`src/rtl/riscv_mem_pkg.sv`:
```
// Shared types and constants for the boot sequencer / memory arbiter slice.
package riscv_mem_pkg;

  typedef enum logic {
    BOOT,
    RUN
  } arb_state_t;

  typedef enum logic [1:0] {
    TAG_NONE,
    TAG_IF,
    TAG_D
  } port_tag_t;

  localparam logic [3:0] WORD_BE_ALL = 4'hF;

endpackage

```
`src/rtl/mem_rd_tag_pipe.sv`:
```
// Delay line carrying the owner tag of each granted read until its data returns.
module mem_rd_tag_pipe
  import riscv_mem_pkg::*;
#(
  parameter int unsigned DEPTH = 1
) (
  input  logic      i_clk,
  input  logic      i_rst_n,
  input  port_tag_t i_tag,
  output port_tag_t o_tag
);

  port_tag_t r_pipe [DEPTH];

  always_ff @(posedge i_clk or negedge i_rst_n) begin
    if (!i_rst_n) begin
      for (int i = 0; i < DEPTH; i++) begin
        r_pipe[i] <= TAG_NONE;
      end
    end else begin
      r_pipe[0] <= i_tag;
      for (int i = 1; i < DEPTH; i++) begin
        r_pipe[i] <= r_pipe[i-1];
      end
    end
  end

  assign o_tag = r_pipe[DEPTH-1];

endmodule

```
`src/rtl/riscv_mem_arbiter.sv`:
```
// Holds the core in reset while the loader fills memory, then round-robins
// fetch and data traffic onto one pipelined memory port.
module riscv_mem_arbiter
  import riscv_mem_pkg::*;
#(
  parameter int unsigned ADDR_W     = 30,
  parameter int unsigned DATA_W     = 32,
  parameter int unsigned RD_LATENCY = 1
) (
  input  logic              clk,
  input  logic              reset_n,
  input  logic              ld_req,
  input  logic [ADDR_W-1:0] ld_addr,
  input  logic [DATA_W-1:0] ld_wdata,
  output logic              ld_gnt,
  input  logic              ld_done,
  input  logic              if_req,
  input  logic [ADDR_W-1:0] if_addr,
  output logic              if_gnt,
  output logic              if_rvalid,
  output logic [DATA_W-1:0] if_rdata,
  input  logic              d_req,
  input  logic              d_we,
  input  logic [3:0]        d_be,
  input  logic [ADDR_W-1:0] d_addr,
  input  logic [DATA_W-1:0] d_wdata,
  output logic              d_gnt,
  output logic              d_rvalid,
  output logic [DATA_W-1:0] d_rdata,
  output logic              mem_en,
  output logic              mem_we,
  output logic [3:0]        mem_be,
  output logic [ADDR_W-1:0] mem_addr,
  output logic [DATA_W-1:0] mem_wdata,
  input  logic [DATA_W-1:0] mem_rdata,
  output logic              core_reset
);

  arb_state_t r_state, w_state_next;
  logic       r_last_d;
  logic       w_ld_gnt, w_if_gnt, w_d_gnt;
  port_tag_t  w_tag_in, w_tag_out;

  always_ff @(posedge clk or negedge reset_n) begin
    if (!reset_n) begin
      r_state  <= BOOT;
      r_last_d <= 1'b0;
    end else begin
      r_state <= w_state_next;
      if (w_d_gnt) begin
        r_last_d <= 1'b1;
      end else if (w_if_gnt) begin
        r_last_d <= 1'b0;
      end
    end
  end

  // Grants are gated by reset_n so every output is quiet while reset is held.
  always_comb begin
    w_state_next = r_state;
    w_ld_gnt     = 1'b0;
    w_if_gnt     = 1'b0;
    w_d_gnt      = 1'b0;
    unique case (r_state)
      BOOT: begin
        w_ld_gnt = reset_n & ld_req;
        if (ld_done) begin
          w_state_next = RUN;
        end
      end
      RUN: begin
        if (if_req && d_req) begin
          w_if_gnt = r_last_d;
          w_d_gnt  = ~r_last_d;
        end else begin
          w_if_gnt = if_req;
          w_d_gnt  = d_req;
        end
      end
      default: w_state_next = BOOT;
    endcase
  end

  always_comb begin
    mem_en    = 1'b0;
    mem_we    = 1'b0;
    mem_be    = 4'h0;
    mem_addr  = '0;
    mem_wdata = '0;
    if (w_ld_gnt) begin
      mem_en    = 1'b1;
      mem_we    = 1'b1;
      mem_be    = WORD_BE_ALL;
      mem_addr  = ld_addr;
      mem_wdata = ld_wdata;
    end else if (w_d_gnt) begin
      mem_en    = 1'b1;
      mem_we    = d_we;
      mem_be    = d_we ? d_be : WORD_BE_ALL;
      mem_addr  = d_addr;
      mem_wdata = d_we ? d_wdata : '0;
    end else if (w_if_gnt) begin
      mem_en   = 1'b1;
      mem_be   = WORD_BE_ALL;
      mem_addr = if_addr;
    end
  end

  always_comb begin
    w_tag_in = TAG_NONE;
    if (w_if_gnt) begin
      w_tag_in = TAG_IF;
    end else if (w_d_gnt && !d_we) begin
      w_tag_in = TAG_D;
    end
  end

  mem_rd_tag_pipe #(
    .DEPTH (RD_LATENCY)
  ) u_tag_pipe (
    .i_clk   (clk),
    .i_rst_n (reset_n),
    .i_tag   (w_tag_in),
    .o_tag   (w_tag_out)
  );

  assign ld_gnt     = w_ld_gnt;
  assign if_gnt     = w_if_gnt;
  assign d_gnt      = w_d_gnt;
  assign if_rvalid  = (w_tag_out == TAG_IF);
  assign d_rvalid   = (w_tag_out == TAG_D);
  assign if_rdata   = mem_rdata;
  assign d_rdata    = mem_rdata;
  assign core_reset = (r_state == BOOT);

endmodule

```
`config.mk`:
```
export PLATFORM = ihp-sg13g2
export DESIGN_NAME = riscv_mem_arbiter
export DESIGN_NICKNAME = d
export VERILOG_FILES = /design/src/rtl/riscv_mem_pkg.sv /design/src/rtl/mem_rd_tag_pipe.sv /design/src/rtl/riscv_mem_arbiter.sv
export SDC_FILE = /design/constraint.sdc
export NUM_CORES = 1
export LEC_CHECK = 0
export CORE_MARGIN = 20
export CORE_UTILIZATION = 55
export CTS_CLUSTER_DIAMETER = 40
export CTS_CLUSTER_SIZE = 8
export DETAILED_ROUTE_END_ITERATION = 8
export DONT_BUFFER_PORTS = 1
export PLACE_DENSITY_LB_ADDON = 0.05
export RECOVER_POWER = 25
export SYNTH_ARGS = -nofsm -noshare
export SYNTH_HDL_FRONTEND = slang
export SYNTH_HIERARCHICAL = 1
export SYNTH_SLANG_ARGS = --single-unit
```
`constraint.sdc`:
```
create_clock -name clk -period 1.58 [get_ports clk]
set_clock_uncertainty 0.15 [all_clocks]
set_input_delay 0.079 -clock clk [delete_from_list [all_inputs] [get_ports clk]]
set_output_delay 0.079 -clock clk [all_outputs]
set_load 0.01 [all_outputs]
```
`ihp-sg13g2_excerpts/config.mk`:
```
# Excerpt of ihp-sg13g2/config.mk
# The design's config.mk overrides what is set with ?=.
export DONT_USE_CELLS += \
sg13g2_lgcp_1 \
sg13g2_sighold \
sg13g2_slgcp_1 \
sg13g2_dfrbp_2
export IO_PLACER_V ?= Metal2
export IO_PLACER_H ?= Metal3
export MIN_ROUTING_LAYER    ?= Metal2
export MAX_ROUTING_LAYER    ?= Metal5
```
`ihp-sg13g2_excerpts/tech.lef`:
```
# Excerpt of ihp-sg13g2/lef/sg13g2_tech.lef
LAYER Metal1
  TYPE ROUTING ;
  DIRECTION HORIZONTAL ;
  PITCH 0.42 ;
  WIDTH 0.16 ;
END Metal1
LAYER Metal2
  TYPE ROUTING ;
  DIRECTION VERTICAL ;
  PITCH 0.48 ;
  WIDTH 0.20 ;
END Metal2
LAYER Metal3
  TYPE ROUTING ;
  DIRECTION HORIZONTAL ;
  PITCH 0.42 ;
  WIDTH 0.20 ;
END Metal3
LAYER Metal4
  TYPE ROUTING ;
  DIRECTION VERTICAL ;
  PITCH 0.48 ;
  WIDTH 0.20 ;
END Metal4
LAYER Metal5
  TYPE ROUTING ;
  DIRECTION HORIZONTAL ;
  PITCH 0.42 ;
  WIDTH 0.20 ;
END Metal5
# Excerpt of ihp-sg13g2/lef/sg13g2_stdcell.lef
SITE CoreSite
  CLASS CORE ;
  SIZE 0.48 BY 3.78 ;
END CoreSite
```
`ihp-sg13g2_excerpts/setRC.tcl`:
```
# Excerpt of ihp-sg13g2/setRC.tcl
# kohm/um and pF/um, for estimates until the routed wires are extracted.
set_layer_rc -layer Metal2 -resistance 2.53519E-03 -capacitance 1.69121E-04
set_layer_rc -layer Metal3 -resistance 1.54329E-03 -capacitance 1.82832E-04
set_layer_rc -layer Metal4 -resistance 6.31424E-04 -capacitance 1.66454E-04
set_layer_rc -layer Metal5 -resistance 6.84051E-04 -capacitance 8.57431E-05
set_wire_rc -signal -resistance 2.07259E-03 -capacitance 1.73072E-04
set_wire_rc -clock -resistance 2.48603E-03 -capacitance 1.44812E-04
```
`ihp-sg13g2_excerpts/cells.lib`:
```
/* Parts of the Liberty data used for synthesis and timing (excerpt, values as in the source). It
   holds, for a selection of cell families, the type with the most instances after synthesis (run
   1). It also covers part of the worst setup path after layout (run 1). Some of that path's arcs
   have their delay table, with only the index points near the path's slews and loads. The other
   tables are samples, cut to their first index points. Everything else is left out. */
/* ihp-sg13g2/lib/sg13g2_stdcell_typ_1p20V_25C.lib */
library (sg13g2_stdcell_typ_1p20V_25C) {
  delay_model : table_lookup;
  capacitive_load_unit (1,pf);
  leakage_power_unit : "1pW";
  time_unit : "1ns";
  voltage_unit : "1V";
  nom_temperature : 25;
  nom_voltage : 1.2;
  operating_conditions (sg13g2_stdcell_typ_1p20V_25C) {
    process : 1;
    temperature : 25;
    voltage : 1.2;
  }
  power_lut_template (POWER_7x7ds1) {
    variable_1 : input_transition_time;
    variable_2 : total_output_net_capacitance;
  }
  lu_table_template (TIMING_DELAY_7x7ds1) {
    variable_1 : input_net_transition;
    variable_2 : total_output_net_capacitance;
  }
  cell (sg13g2_buf_1) {
    area : 7.2576;
    cell_leakage_power : 110.317;
    pin (X) {
      direction : "output";
      function : "A";
      timing () {
        related_pin : "A";
        timing_sense : positive_unate;
        timing_type : combinational;
        cell_rise (TIMING_DELAY_7x7ds1) {
          index_1 ("0.0186, 0.0966, 0.174, 0.3294");
          index_2 ("0.0234, 0.039");
          values ( \
            "0.115315, 0.158891", \
            "0.149228, 0.192875", \
            "0.170779, 0.214343", \
            "0.202704, 0.246186" \
          );
        }
      }
      internal_power () {
        related_pin : "A";
        rise_power (POWER_7x7ds1) {
          index_1 ("0.0186, 0.0966, 0.174");
          index_2 ("0.001, 0.0234, 0.039");
          values ( \
            "0.00571442, 0.00612442, 0.00611389", \
            "0.00544305, 0.00577911, 0.00585591", \
            "0.00548104, 0.00572757, 0.00573619" \
          );
        }
      }
    }
    pin (A) {
      direction : "input";
      capacitance : 0.00226339;
    }
  }
  cell (sg13g2_buf_2) {
    area : 9.072;
    pin (X) {
      direction : "output";
      function : "A";
      timing () {
        related_pin : "A";
        timing_sense : positive_unate;
        timing_type : combinational;
        cell_rise (TIMING_DELAY_7x7ds1) {
          index_1 ("0.0966, 0.174");
          index_2 ("0.001, 0.0468");
          values ( \
            "0.0935084, 0.164723", \
            "0.117733, 0.190429" \
          );
        }
      }
    }
    pin (A) {
      direction : "input";
      capacitance : 0.00261926;
    }
  }
  cell (sg13g2_dfrbpq_1) {
    area : 48.9888;
    pin (Q) {
      direction : "output";
      function : "IQ";
      timing () {
        related_pin : "CLK";
        timing_sense : non_unate;
        timing_type : rising_edge;
        cell_fall (TIMING_DELAY_7x7ds1) {
          index_1 ("0.0186, 0.0966");
          index_2 ("0.0234, 0.039");
          values ( \
            "0.209118, 0.243731", \
            "0.246853, 0.281603" \
          );
        }
      }
    }
    pin (CLK) {
      direction : "input";
      capacitance : 0.00276968;
    }
    pin (D) {
      direction : "input";
      capacitance : 0.00141962;
    }
    pin (RESET_B) {
      direction : "input";
      capacitance : 0.00508666;
    }
    ff (IQ,IQN) {
      clear : "RESET_B'";
      clocked_on : "CLK";
      next_state : "D";
    }
  }
  cell (sg13g2_inv_1) {
    area : 5.4432;
    cell_leakage_power : 63.0032;
    pin (Y) {
      direction : "output";
      function : "!(A)";
    }
    pin (A) {
      direction : "input";
      capacitance : 0.00286745;
    }
  }
  cell (sg13g2_nand3_1) {
    area : 9.072;
    cell_leakage_power : 87.1848;
    pin (Y) {
      direction : "output";
      function : "!(A*B*C)";
      timing () {
        related_pin : "B";
        timing_sense : negative_unate;
        timing_type : combinational;
        cell_rise (TIMING_DELAY_7x7ds1) {
          index_1 ("0.0186, 0.0966, 0.174");
          index_2 ("0.001, 0.0234");
          values ( \
            "0.0295372, 0.0930953", \
            "0.057047, 0.136423", \
            "0.0721303, 0.171405" \
          );
        }
      }
      timing () {
        related_pin : "C";
        timing_sense : negative_unate;
        timing_type : combinational;
        cell_fall (TIMING_DELAY_7x7ds1) {
          index_1 ("0.0966, 0.174");
          index_2 ("0.001, 0.0234");
          values ( \
            "0.0828929, 0.223763", \
            "0.099889, 0.250183" \
          );
        }
      }
      internal_power () {
        related_pin : "C";
        rise_power (POWER_7x7ds1) {
          index_1 ("0.0186, 0.0966");
          index_2 ("0.001, 0.0234, 0.039");
          values ( \
            "0.00232837, 0.00234017, 0.00230095", \
            "0.00211818, 0.00223454, 0.0022288" \
          );
        }
      }
    }
    pin (A) {
      direction : "input";
      capacitance : 0.00287977;
    }
    pin (B) {
      direction : "input";
      capacitance : 0.00300949;
    }
    pin (C) {
      direction : "input";
      capacitance : 0.00297917;
    }
  }
  cell (sg13g2_nor2_1) {
    area : 7.2576;
    cell_leakage_power : 82.9235;
    pin (Y) {
      direction : "output";
      function : "!(A+B)";
    }
    pin (A) {
      direction : "input";
      capacitance : 0.00304068;
    }
    pin (B) {
      direction : "input";
      capacitance : 0.00291906;
    }
  }
  cell (sg13g2_nor2b_1) {
    area : 9.072;
    pin (Y) {
      direction : "output";
      function : "!(A+!B_N)";
      timing () {
        related_pin : "A";
        timing_sense : negative_unate;
        timing_type : combinational;
        cell_rise (TIMING_DELAY_7x7ds1) {
          index_1 ("0.0966, 0.174");
          index_2 ("0.001, 0.0234, 0.039");
          values ( \
            "0.0582541, 0.20336, 0.293643", \
            "0.0706163, 0.236802, 0.328509" \
          );
        }
      }
    }
    pin (A) {
      direction : "input";
      capacitance : 0.00292348;
    }
    pin (B_N) {
      direction : "input";
      capacitance : 0.00226593;
    }
  }
  cell (sg13g2_o21ai_1) {
    area : 9.072;
    cell_leakage_power : 126.64;
    pin (Y) {
      direction : "output";
      function : "!((A1+A2)*B1)";
    }
    pin (A1) {
      direction : "input";
      capacitance : 0.00337155;
    }
    pin (A2) {
      direction : "input";
      capacitance : 0.0033406;
    }
    pin (B1) {
      direction : "input";
      capacitance : 0.00320963;
    }
  }
}
```
# Yosys cells after proc, flatten, opt, wreduce, memory -nomap -nowiden
# Cells that the tools add are included.
# Widths: inputs -> output; s select.
[op_classes]
n_eq_ne = 2
mux = 26
bitwise_logic = 3
n_reduce_logical = 4
[op_table]
columns = ["cell", "n"]
rows = [
  ["$mux 32", 3],
  ["$mux 30", 3],
  ["$mux 4", 4],
  ["$mux 1", 14],
  ["$mux 2", 2],
  ["$eq 2x1->1 const B", 1],
  ["$eq 2x2->1 const B", 1],
  ["$logic_and 1x1->1", 2],
  ["$not 1->1", 2],
  ["$reduce_bool 2->1", 1],
  ["$and 1x1->1", 1],
  ["$logic_not 1->1", 1],
]
[totals]
register_bits = 4
in_bits = 197
output_inout_bits = 138
wordCells = 38

# Depth between registers and ports, before layout
# Gate-level depths: netlist (run 1).
[depth]
ltp_word = 6
depth_mapped = 5
mapped_depth_nobuf = 3

# Modules after synthesis
# The synthesis (run 1) kept the hierarchy.
[by_module_without_submodules]
columns = ["module", "instances", "cells_per_inst", "area_each_um2", "seq_area_each_um2"]
rows = [
  ["riscv_mem_arbiter", 1, 350, 3046.3, 98.0],
  ["mem_rd_tag_pipe", 1, 2, 98.0, 98.0],
]

# Least setup slack after synthesis (run 1)
# Ideal clock, no wire load.
[synth_path]
path_type = "flip-flop to output port"
from = "register r_state"
to = "output mem_wdata[10]"
arrival_ns = 0.730
required_ns = 1.351
path_slack_ns = 0.621
path_stages_with_launch = 6
n_path_buf = 2
path_cell_list = "dfrbpq_1 > and2_1 > buf_4 > buf_2 > nand4_1 > o21ai_1"
[synth_between]
elab_chain_cells = 3
word_cells_on_any_way = 4
classes_between = "4 x mux"
[synth_lines]
columns = ["element", "line_no", "text"]
rows = [
  ["start: declaration", "riscv_mem_arbiter.sv:39", "arb_state_t r_state, w_state_next;"],
  ["start signal: assignment", "riscv_mem_arbiter.sv:49", "r_state <= w_state_next;"],
  ["$mux 1", "riscv_mem_arbiter.sv:64", "unique case (r_state)"],
  ["$mux 32", "riscv_mem_arbiter.sv:96", "end else if (w_d_gnt) begin"],
  ["$mux 32 *", "riscv_mem_arbiter.sv:90", "if (w_ld_gnt) begin"],
  ["end: declaration", "riscv_mem_arbiter.sv:34", "output logic [DATA_W-1:0] mem_wdata,"],
]
# Mark *: on every way between the ends. The rest lies on a longest branch, timed or not.

# Worst setup path after layout (run 1)
[layout_path]
from = "register r_state"
to = "output mem_addr[10]"
[layout_between]
elab_chain_cells = 4
word_cells_on_any_way = 6
classes_between = "6 x mux"
[layout_lines]
columns = ["element", "line_no", "text"]
rows = [
  ["$mux 1", "riscv_mem_arbiter.sv:64", ""],
  ["$mux 30", "riscv_mem_arbiter.sv:102", "end else if (w_if_gnt) begin"],
  ["$mux 30", "riscv_mem_arbiter.sv:96", ""],
  ["$mux 30 *", "riscv_mem_arbiter.sv:90", ""],
  ["end: declaration", "riscv_mem_arbiter.sv:33", "output logic [ADDR_W-1:0] mem_addr,"],
]
# Marks and branches as above.

# Use of the excerpt's cells after synthesis (run 1)
[synth_cells_by_type]
columns = ["lib_cell", "n", "total_area_um2"]
rows = [
  ["nand3_1", 121, 1097.7],
  ["buf_1", 81, 587.9],
  ["o21ai_1", 39, 353.8],
  ["inv_1", 37, 201.4],
  ["buf_2", 16, 145.2],
  ["nor2_1", 5, 36.3],
  ["dfrbpq_1", 4, 196.0],
  ["nor2b_1", 3, 27.2],
  ["other types (8)", 46, 498.9],
  ["all cells", 352, 3144.3],
]

# Worst setup path after layout (run 1), arc by arc
# Loads are pin plus wire capacitance. Wire resistance can move a delay away from a plain table lookup.
[layout_launch]
path_type = "flip-flop to output port"
launch_clock_arrival_ns = 0.1540
[layout_arcs]
columns = ["lib_cell", "pins", "edges", "input_wire_delay_ns", "input_transition_ns", "fanout", "load_pF", "cell_delay_ns", "out_arrival_ns"]
rows = [
  ["dfrbpq_1", "CLK->Q", "rise->fall", 0.0000, 0.0259, 7, 0.0301, 0.2274, 0.3814],
  ["nor2b_1", "A->Y", "fall->rise", 0.0002, 0.0978, 2, 0.0099, 0.1160, 0.4977],
  ["buf_2", "A->X", "rise->rise", 0.0000, 0.1068, 7, 0.0321, 0.1449, 0.6426],
  ["buf_1", "A->X", "rise->rise", 0.0002, 0.0760, 8, 0.0368, 0.1774, 0.8202],
  ["buf_1", "A->X", "rise->rise", 0.0006, 0.1554, 8, 0.0310, 0.1866, 1.0074],
  ["nand3_1", "C->Y", "rise->fall", 0.0005, 0.1328, 1, 0.0041, 0.1107, 1.1186],
  ["nand3_1", "B->Y", "fall->rise", 0.0000, 0.0646, 1, 0.0155, 0.0928, 1.2114],
]
[layout_path_end]
arrival_ns = 1.2116
required_ns = 1.3510
path_slack_ns = 0.1394

==> out/qor.yml, run 1 <==
cts:
  cts_tree: "built"
  root_buffer: "buf_4"
  path_clk_slew_ns: 0.03
  post-cts-setup-buffer-count: 0
  clk_path_buf_depth: 2
  numCtsBuffers: 3
  cts.sinks: 4
  htree_num_levels: 1
  insertion_delay_ns: 0.15
timing:
  worstMarginPinSlew_ns: 0.228
  tns_ns: 0
  hold_viol_final: 0
  fanout_violations: 0
  setup_viol: 0
  post-route-period-util: 0.912
  rsz0062_at_grt: "no"
  max_freq_mhz: 694
  max_slew_margin: 0.909
  drv_slew: 0
  period_needed_ns: 1.44
floorplan:
  tapCellCount: 0
  die_area_um2: 13400
  die_y_um: 116
  die_width_um: 116
  start_util: 0.581
  pin_count: 335
  core_area_um2: 5410
  rows: 19
detailed_routing:
  initialDrtViolationCount: 123
  dr_total_vias: 2131
  drc_errors: 0
  wl_metal2_um: 5990
  dr.pass1.iters: 4
  wl_per_cell_um: 39.7
  wl_metal4_um: 350
  antenna_left: 0
  routed_wl_um: 12000
  wl_metal3_um: 5640
  avgViaCountPerCell: 7.06
logic_synthesis:
  synth_mux_area_frac: 0
  synth_xor_area_frac: 0
  yosysSeqAreaShare: 0.0623
  yosysMostFrequentCell: "nand3_1"
  netlist.area_leader.share: 0.349
  synth_area_leaders: "nand3_1, buf_1, o21ai_1"
  syn_area_um2: 3140
  synth_comb_area_leader: "simple AND/OR/NAND/NOR gates"
  syn_inst: 352
  synth_seq_cells: 4
  yosysWarnings: 4
  synth_flop_cell: "dfrbpq_1"
  synth_common_cells: "nand3_1, buf_1, o21ai_1, inv_1, nand4_1"
  ys_types: 16
  avgSynthCellArea_um2: 8.93
  yosysTopAreaCell: "nand3_1"
  synth_nets: 549
  synth-simple-area-share: 0.506
  synth_compound_area_frac: 0.116
place:
  place.gp.congestion: 0.655
  hpwl_um: 10600
  port_buffers: 0
critical_path:
  r2r_cells: 3
  cp_max_fo: 8
  worstPathArrival_ns: 1.21
  critPathRequiredTime_ns: 1.35
  path_class: "reg -> out"
  rr_endpoint: "u_tag_pipe/o_tag[0]$_DFF_PN0_"
  r2r_start: "r_state$_DFF_PN0_"
  end_kind: "primary output"
  crit_start: "r_state$_DFF_PN0_"
  r2r_setup_slack_ns: 0.57
  endpoint: "mem_addr[10]"
  start_kind: "register"
power_and_ir_drop:
  vdd_drop_max_mv: 2.11
  power_density_nw_per_um2: 177
  p_total_w: 0.000495
  power_leakage_nw: 168
global_route:
  grt_max_degree: 35
  antenna_found_initial: 0
  grt-ovfl-total: 0
  grt_usage: 0.117
  grt_pass1_wl_um: 16900
  grt_pass1_vias: 2010
job:
  drv_cap: 0
cells_and_area:
  multi_input_area_um2: 1960
  area_growth_pct: -11.3
  layout-drive-gt1-share: 0.0331
  fill_cells: 376
  register_area_um2: 196
  fin_nets: 501
  num_antenna_cells: 0
hold_path:
  hold_path_class: "in -> out"
outcome:
  outcome: "completed"
-- cell type report --
cell class,instances,share of cell area
inverter,37,0.0722
multi-input combinational,210,0.701
sequential,4,0.0702
clock buffer,3,0.0156
timing repair buffer,48,0.141
-- registers in the layout, indices dropped and copies added, names as in the netlist --
| name | count |
|---|---|
| r_state | 1 |
| u_tag_pipe/o_tag | 2 |
| r_last_d | 1 |
-- logic make-up after synthesis --
| logic type | count (synthesis) |
|---|---|
| DFF | 4 |
| buffers and inverters | 138 |
| and+or+nand+nor | 170 |
| AOI/OAI and AO/OA | 40 |
-- power breakdown --
part,switching (W),internal [W],total [W]
Combinational,0.000173,0.0000820,0.000255
Sequential,0.00000335,0.000141,0.000145
Clock,0.0000269,0.0000688,0.0000959
Total,0.000203,0.000292,0.000495
-- per-layer routing --
metal | up-vias | global-route usage | part of all wire
Metal1 | 1049 | - | -
Metal5 | - | 0 | 0
Metal4 | 0 | 0.00669 | 0.029
Metal3 | 91 | 0.190 | 0.47
Metal2 | 991 | 0.282 | 0.50
-- timing repair --
action                                 4_1_cts  5_1_grt
endpoints found under the hold margin        7        0
hold buffers                                 4        0
resized for setup                            0        0
-- how the worst min path moves through the flow --
stage                  startpoint                             to  slack [ns]  depth (start not counted)
finish              mem_rdata[31]                    d_rdata[31]       0.008                          0
CTS                 mem_rdata[20]                    d_rdata[20]       0.008                          0
global route        mem_rdata[31]                   if_rdata[31]       0.008                          0
floorplan                 reset_n           r_last_d$_DFFE_PN0P_        0.03                          0
global placement             d_we  u_tag_pipe/o_tag[1]$_DFF_PN0_     -0.0007                          1
detailed placement           d_we  u_tag_pipe/o_tag[1]$_DFF_PN0_       0.005                          1
-- metrics by stage --
step	utilization	hold WS, ns	area, um2	instances	setup WS, ns
floorplan	-	0.0260	3140	352	0.621
global placement	0.495	-0.000710	2680	295	0.376
detailed placement	0.495	0.00500	2680	295	0.325
CTS	0.516	0.00805	2790	302	0.147
global route	0.516	0.00810	2790	302	0.0333
finish	0.516	0.00801	2790	302	0.139
-- worst max-delay path: stages (launching register included) --
cell      delay [ns]
dfrbpq_1        0.23
nor2b_1         0.12
buf_2           0.14
buf_1           0.18
buf_1           0.19
nand3_1         0.11
nand3_1         0.09
-- layout by cell type (no fill, tap or decap) --
cell type	netlist	routed
nand3_1	121	121
o21ai_1	39	39
buf_1	81	39
inv_1	37	37
nand4_1	32	32
nor2_1	5	5
buf_2	16	5
dlygate4sd3_1	0	4
dfrbpq_1	4	4
nor2b_1	3	3
and2_1	3	3
buf_4	4	3
nand2_2	2	2
nand2_1	2	2
nand2b_1	1	1
a22oi_1	1	1
or2_1	1	1
Note: power is estimated with default switching activity, not from simulation.
==> run 2: changes to the inputs <==
--- a/config.mk
+++ b/config.mk
@@ -5,12 +5,12 @@
 export SDC_FILE = /design/constraint.sdc
 export NUM_CORES = 1
 export LEC_CHECK = 0
+export BUFFER_PORTS_ARGS = -buffer_cell sg13g2_buf_2
 export CORE_MARGIN = 20
-export CORE_UTILIZATION = 55
+export CORE_UTILIZATION = 34
 export CTS_CLUSTER_DIAMETER = 40
 export CTS_CLUSTER_SIZE = 8
 export DETAILED_ROUTE_END_ITERATION = 8
-export DONT_BUFFER_PORTS = 1
 export PLACE_DENSITY_LB_ADDON = 0.05
 export RECOVER_POWER = 25
 export SYNTH_ARGS = -nofsm -noshare
==> run 2 against run 1 <==
Compared with the run above: the flow now finishes with violations (negative hold slack); combinational power grew 92%; global-route usage is 1.8 points lower; register-to-register slack worse by 0.10 ns; sequential share of layout area is 3.1 points lower; count of clock-buffer cells in the layout unchanged.
==> out/qor.yml, run 2 (synthesis results as in run 1) <==
detailed_routing:
  dr.pass1.iters: 4  # unchanged
  routed.top_layer: "Metal4"  # unchanged
  routed_wl_um: 14800  # was 12000 um
  wl_per_cell_um: 27.2  # was 39.7 um
  wl_metal2_um: 7920  # was 5990 um
  wl_metal4_um: 415  # was 350 um
  initialDrtViolationCount: 161  # was 123
  antenna_left: 0  # unchanged
  wl_metal3_um: 6420  # was 5640 um
  avgViaCountPerCell: 5.26  # was 7.06
  dr_total_vias: 2852  # was 2131
  drc_errors: 0  # unchanged
critical_path:
  end_kind: "primary output"  # unchanged
  start_kind: "register"  # unchanged
  critPathRequiredTime_ns: 1.35  # about the same
  cp_max_fo: 7  # was 8
  rr_endpoint: "r_last_d$_DFFE_PN0P_"  # was u_tag_pipe/o_tag[0]$_DFF_PN0_
  worstPathArrival_ns: 1.22  # was 1.21 ns
  r2r_setup_slack_ns: 0.47  # was 0.57 ns
  r2r_start: "r_state$_DFF_PN0_"  # unchanged
  r2r_cells: 5  # was 3
  path_class: "reg -> out"  # unchanged
global_route:
  grt_max_degree: 9  # was 35
  grt_usage: 0.0985  # was 0.117
  grt_pass1_wl_um: 19800  # was 16900 um
  antenna_found_initial: 0  # unchanged
  grt_pass1_vias: 2799  # was 2010
  grt-ovfl-total: 0  # unchanged
power_and_ir_drop:
  p_clk_frac: 0.134  # was 0.194
  power_switching_w: 0.000276  # was 0.000203 W
  p_sw_frac: 0.376  # was 0.410
  vdd_drop_max_mv: 4.59  # was 2.11 mV
  p_int_w: 0.000458  # was 0.000292 W
  combPwrFrac: 0.668  # was 0.514
  seqPwrFrac: 0.197  # was 0.292
  power_leakage_nw: 257  # was 168 nW
  power_density_nw_per_um2: 148  # was 177 nW/um2
cells_and_area:
  fin_nets: 741  # was 501
  utilization: 0.571  # was 0.516
  final_cell_mix: "buf_2, nand3_1, o21ai_1"  # was nand3_1, o21ai_1, buf_1
  area_growth_pct: 58.1  # was -11.3%
  num_antenna_cells: 0  # unchanged
  layout-drive-gt1-share: 0.472  # was 0.0331
  largest_reg_flops: 2  # unchanged
  fill_cells: 577  # was 376
  layout_commonest_cell: "buf_2"  # was nand3_1
timing:
  worstMarginPinSlew_ns: 0.224  # was 0.228 ns
  rsz0062_at_grt: "no"  # unchanged
  period_needed_ns: 1.44  # about the same
  setup_viol: 0  # unchanged
  hold_viol_final: 1  # was 0
  post-route-period-util: 0.914  # was 0.912
  tns_ns: 0  # unchanged
  max_freq_mhz: 692  # was 694 MHz
  whs_ns: -0.00646  # was 0.00801 ns
  max_slew_margin: 0.911  # was 0.909
  drv_slew: 0  # unchanged
  fanout_violations: 0  # unchanged
cts:
  numCtsBuffers: 3  # unchanged
  post-cts-setup-buffer-count: 0  # unchanged
  cts_tree: "built"  # unchanged
  htree_num_levels: 1  # unchanged
  root_buffer: "buf_4"  # unchanged
  clk_path_buf_depth: 2  # unchanged
  insertion_delay_ns: 0.15  # about the same
  path_clk_slew_ns: 0.03  # about the same
  cts.sinks: 4  # unchanged
floorplan:
  die_y_um: 136  # was 116 um
  tapCellCount: 0  # unchanged
  die_area_um2: 18500  # was 13400 um2
  rows: 24  # was 19
  die_width_um: 136  # was 116 um
  core_area_um2: 8710  # was 5410 um2
  pin_count: 335  # unchanged
  start_util: 0.361  # was 0.581
place:
  place.gp.congestion: 0.598  # was 0.655
  hpwl_um: 13200  # was 10600 um
  port_buffers: 238  # was 0
outcome:
  violations: "negative hold slack"
  outcome: "finished, violations left"  # was completed
job:
  drv_cap: 0  # unchanged
hold_path:
  hold_path_class: "in -> async"  # was in -> out
==> run 2: changes by cell type in the layout (fill, tap and decap cells not counted) <==
| cell | change |
|---|---|
| buf_4 | +1 |
| buf_1 | -1 |
| and2_1 | -2 |
| buf_2 | +242 |
| buf_8 | +1 |
| dlygate4sd3_1 | -3 |
| and2_2 | +2 |
==> run 2: repair_timing <==
action                                 4_1_cts  5_1_grt
gates resized for setup                      0        2
hold buffers                                 1        0
endpoints found under the hold margin        1        0
setup endpoints to repair                    0        5
==> run 2: how the worst max path moves through the flow <==
stage,end,depth (start not counted),from
4_1_cts,mem_addr[13],6,r_state$_DFF_PN0_
2_1_floorplan,mem_wdata[10],5,r_state$_DFF_PN0_
5_1_grt,mem_wdata[30],6,r_state$_DFF_PN0_
6_report,mem_wdata[25],6,r_state$_DFF_PN0_
3_3_place_gp,mem_addr[10],6,r_state$_DFF_PN0_
3_5_place_dp,mem_addr[13],6,r_state$_DFF_PN0_
==> run 2: critical path, cell delays in order (launching register included) <==
cell and delay [ns]:
dfrbpq_1 0.22, nor2b_1 0.18, nand2_2 0.17, buf_2 0.15, buf_2 0.12, o21ai_1 0.11
buf_2 0.11
==> run 2: power groups by stage <==
stage / Clock, W / Combinational [W] / Sequential (W)
after floorplan: 0 / 0.000257 / 0.000145
after global placement: 0 / 0.000484 / 0.000145
after detailed placement: 0 / 0.000488 / 0.000145
after CTS: 0.000100 / 0.000491 / 0.000144
after global routing: 0.000104 / 0.000530 / 0.000145
final: 0.0000985 / 0.000490 / 0.000145
==> run 2: layout make-up <==
cell class / instances / area (um2) / share of cell area
repair buffers: 288 / 2570 / 0.517
multi-input cells: 210 / 1960 / 0.394
inverters: 37 / 201 / 0.0405
flip-flops and latches: 4 / 196 / 0.0394
clock buffers: 3 / 43.5 / 0.00876
==> run 2: through the flow <==
stage	setup WS, ns	hold WS (ns)	total power [W]	cells	cell area [um2]
2_1_floorplan	0.621	0.0260	0.000401	352	3140
3_3_place_gp	0.318	0.00805	0.000629	538	4910
3_5_place_dp	0.277	0.00805	0.000633	538	4910
4_1_cts	0.0997	0.00186	0.000736	542	4970
5_1_grt	0.00280	0.00326	0.000779	542	4970
6_report	0.135	-0.00646	0.000733	542	4970
==> run 2: per-layer routing <==
metal	track usage	vias up
Metal1	-	1530
Metal4	0.00283	0
Metal5	0	-
Metal2	0.251	1264
Metal3	0.152	58
==> run 3: changes to the inputs <==
--- a/config.mk
+++ b/config.mk
@@ -7,7 +7,7 @@
 export LEC_CHECK = 0
 export BUFFER_PORTS_ARGS = -buffer_cell sg13g2_buf_2
 export CORE_MARGIN = 20
-export CORE_UTILIZATION = 34
+export CORE_UTILIZATION = 30
 export CTS_CLUSTER_DIAMETER = 40
 export CTS_CLUSTER_SIZE = 8
 export DETAILED_ROUTE_END_ITERATION = 8
==> run 3 against run 2 <==
Compared with the run above: power rose by 1.6%; first-iteration DRC count rose by 16%; critical endpoint is now mem_addr[13]; the flow now finishes without violations; global-route usage is 0.25 points lower; highest routed layer unchanged; critical path depth did not move; largest cell class unchanged.
==> out/qor.yml, run 3 (synthesis results as in run 1) <==
cts:
  cts_tree: "built"  # unchanged
  htree_num_levels: 1  # unchanged
  numCtsBuffers: 3  # unchanged
  root_buffer: "buf_4"  # unchanged
  insertion_delay_ns: 0.15  # about the same
  cts.sinks: 4  # unchanged
  clk_path_buf_depth: 2  # unchanged
  path_clk_slew_ns: 0.03  # about the same
timing:
  rsz0062_at_grt: "no"  # unchanged
  period_needed_ns: 1.44  # about the same
  drv_slew: 0  # unchanged
  timing.final.ws_setup_ns: 0.141  # was 0.135 ns
  max_freq_mhz: 695  # was 692 MHz
  fanout_violations: 0  # unchanged
  tns_ns: 0  # unchanged
  worstMarginPinSlew_ns: 0.263  # was 0.224 ns
  max_slew_margin: 0.895  # was 0.911
  hold_viol_final: 0  # was 1
  setup_viol: 0  # unchanged
  post-route-period-util: 0.911  # was 0.914
power_and_ir_drop:
  power_density_nw_per_um2: 148  # about the same
  p_total_w: 0.000745  # was 0.000733 W
  vdd_drop_max_mv: 4.35  # was 4.59 mV
  power_leakage_nw: 331  # was 257 nW
place:
  place.gp.congestion: 0.602  # was 0.598
  port_buffers: 238  # unchanged
  hpwl_um: 13500  # was 13200 um
  dp_slack_ns: 0.296  # was 0.277 ns
hold_path:
  holdPathStages: 0
  hold_path_class: "in -> out"  # was in -> async
  min-delay-start: "mem_rdata[0]"
  hold_end: "d_rdata[0]"
global_route:
  antenna_found_initial: 0  # unchanged
  grt_usage: 0.0960  # was 0.0985
  grt-ovfl-total: 0  # unchanged
  grt_pass1_wl_um: 21400  # was 19800 um
  grt_max_degree: 9  # unchanged
  grt_pass1_vias: 2923  # was 2799
critical_path:
  end_kind: "primary output"  # unchanged
  r2r_start: "r_state$_DFF_PN0_"  # unchanged
  cpPeakStageDelay_ns: 0.23  # was 0.22 ns
  slowest_stage: "dfrbpq_1"  # unchanged
  path_class: "reg -> out"  # unchanged
  rr_endpoint: "u_tag_pipe/o_tag[1]$_DFF_PN0_"  # was r_last_d$_DFFE_PN0P_
  start_kind: "register"  # unchanged
  cp_max_fo: 8  # was 7
  critPathRequiredTime_ns: 1.35  # about the same
  r2r_cells: 4  # was 5
  r2r_setup_slack_ns: 0.54  # was 0.47 ns
  worstPathArrival_ns: 1.21  # was 1.22 ns
  critical_path.cell_chain: "and2_1 > buf_2 > buf_2 > nand3_1 > nand3_1 > buf_2"  # was nor2b_1 > nand2_2 > buf_2 > buf_2 > o21ai_1 > buf_2
  cpMostUsedCell: "buf_2"  # unchanged
detailed_routing:
  dr.pass1.iters: 4  # unchanged
  routed_wl_um: 15200  # was 14800 um
  antenna_left: 0  # unchanged
  avgViaCountPerCell: 5.30  # was 5.26
  dr_total_vias: 2889  # was 2852
  wl_metal2_um: 8130  # was 7920 um
  drc_errors: 0  # unchanged
  wl_metal4_um: 332  # was 415 um
  wl_metal3_um: 6780  # was 6420 um
  wl_per_cell_um: 28.0  # was 27.2 um
  initialDrtViolationCount: 186  # was 161
cells_and_area:
  fin_nets: 744  # was 741
  layout_commonest_cell: "buf_2"  # unchanged
  final_cell_mix: "buf_2, nand3_1, buf_1"  # was buf_2, nand3_1, o21ai_1
  layout-drive-gt1-share: 0.466  # was 0.472
  area_growth_pct: 60.2  # was 58.1%
  largest_reg_flops: 2  # unchanged
  num_antenna_cells: 0  # unchanged
floorplan:
  pin_count: 335  # unchanged
  tapCellCount: 0  # unchanged
  rows: 26  # was 24
  start_util: 0.314  # was 0.361
  die_y_um: 142  # was 136 um
  die_area_um2: 20300  # was 18500 um2
  core_area_um2: 10000  # was 8710 um2
  die_width_um: 142  # was 136 um
job:
  drv_cap: 0  # unchanged
outcome:
  outcome: "completed"  # was finished, violations left
==> run 3: cell count changes in the layout (fill, tap and decap cells not counted) <==
| cell | delta |
|---|---|
| and2_1 | +2 |
| buf_2 | -4 |
| and2_2 | -2 |
| buf_4 | +2 |
| buf_1 | +2 |
| dlygate4sd3_1 | +1 |
| buf_8 | +2 |
==> run 3: critical path, delay by kind of cell, from the launching register on <==
family | cells | cell delay, ns
buffers and inverters | 3 | 0.42
DFF | 1 | 0.23
and+or+nand+nor | 3 | 0.40
==> run 3: area by class of cell <==
type / instances / area, um2
timing repair buffer: 291 / 2640
fill: 695 / 4960
clock buffer: 3 / 43.5
inverter: 37 / 201
sequential: 4 / 196
multi-input combinational: 210 / 1960
==> run 3: power by group <==
group / total (W) / internal, W / switching (W)
clock: 0.0000951 / 0.0000688 / 0.0000260
sequential: 0.000145 / 0.000141 / 0.00000364
combinational: 0.000505 / 0.000257 / 0.000248
total: 0.000745 / 0.000467 / 0.000277
==> run 3: what timing repair did <==
item	4_1_cts	5_1_grt
hold buffers	2	0
gates resized for setup	0	0
setup buffers	0	0
endpoints found under the hold margin	2	0
==> run 3: worst max path at each step <==
| stage | from | endpoint | slack, ns | cells past startpoint |
|---|---|---|---|---|
| 2_1_floorplan | r_state$_DFF_PN0_ | mem_wdata[10] | 0.62 | 5 |
| 3_3_place_gp | r_last_d$_DFFE_PN0P_ | mem_addr[1] | 0.33 | 6 |
| 3_5_place_dp | r_state$_DFF_PN0_ | mem_addr[13] | 0.30 | 6 |
| 4_1_cts | r_state$_DFF_PN0_ | mem_addr[13] | 0.12 | 6 |
| 5_1_grt | r_state$_DFF_PN0_ | mem_addr[26] | 0.03 | 7 |
| 6_report | r_state$_DFF_PN0_ | mem_addr[13] | 0.14 | 6 |
==> run 3: layer usage <==
layer   GRT usage  share of wire  vias up
Metal3      0.153           0.44       79
Metal1          -              -     1537
Metal4    0.00187          0.022        0
Metal5          0              0        -
Metal2      0.240           0.53     1273
==> run 3: stage by stage <==
step                      hold WS (ns)  std cells   util  cell area (um2)
final                          0.00801        545  0.504             5040
after global routing           0.00810        545  0.504             5040
after CTS                      0.00805        545  0.504             5040
after detailed placement       0.00805        540  0.496             4960
after global placement         0.00805        540  0.496             4960
after floorplan                 0.0260        352      -             3140
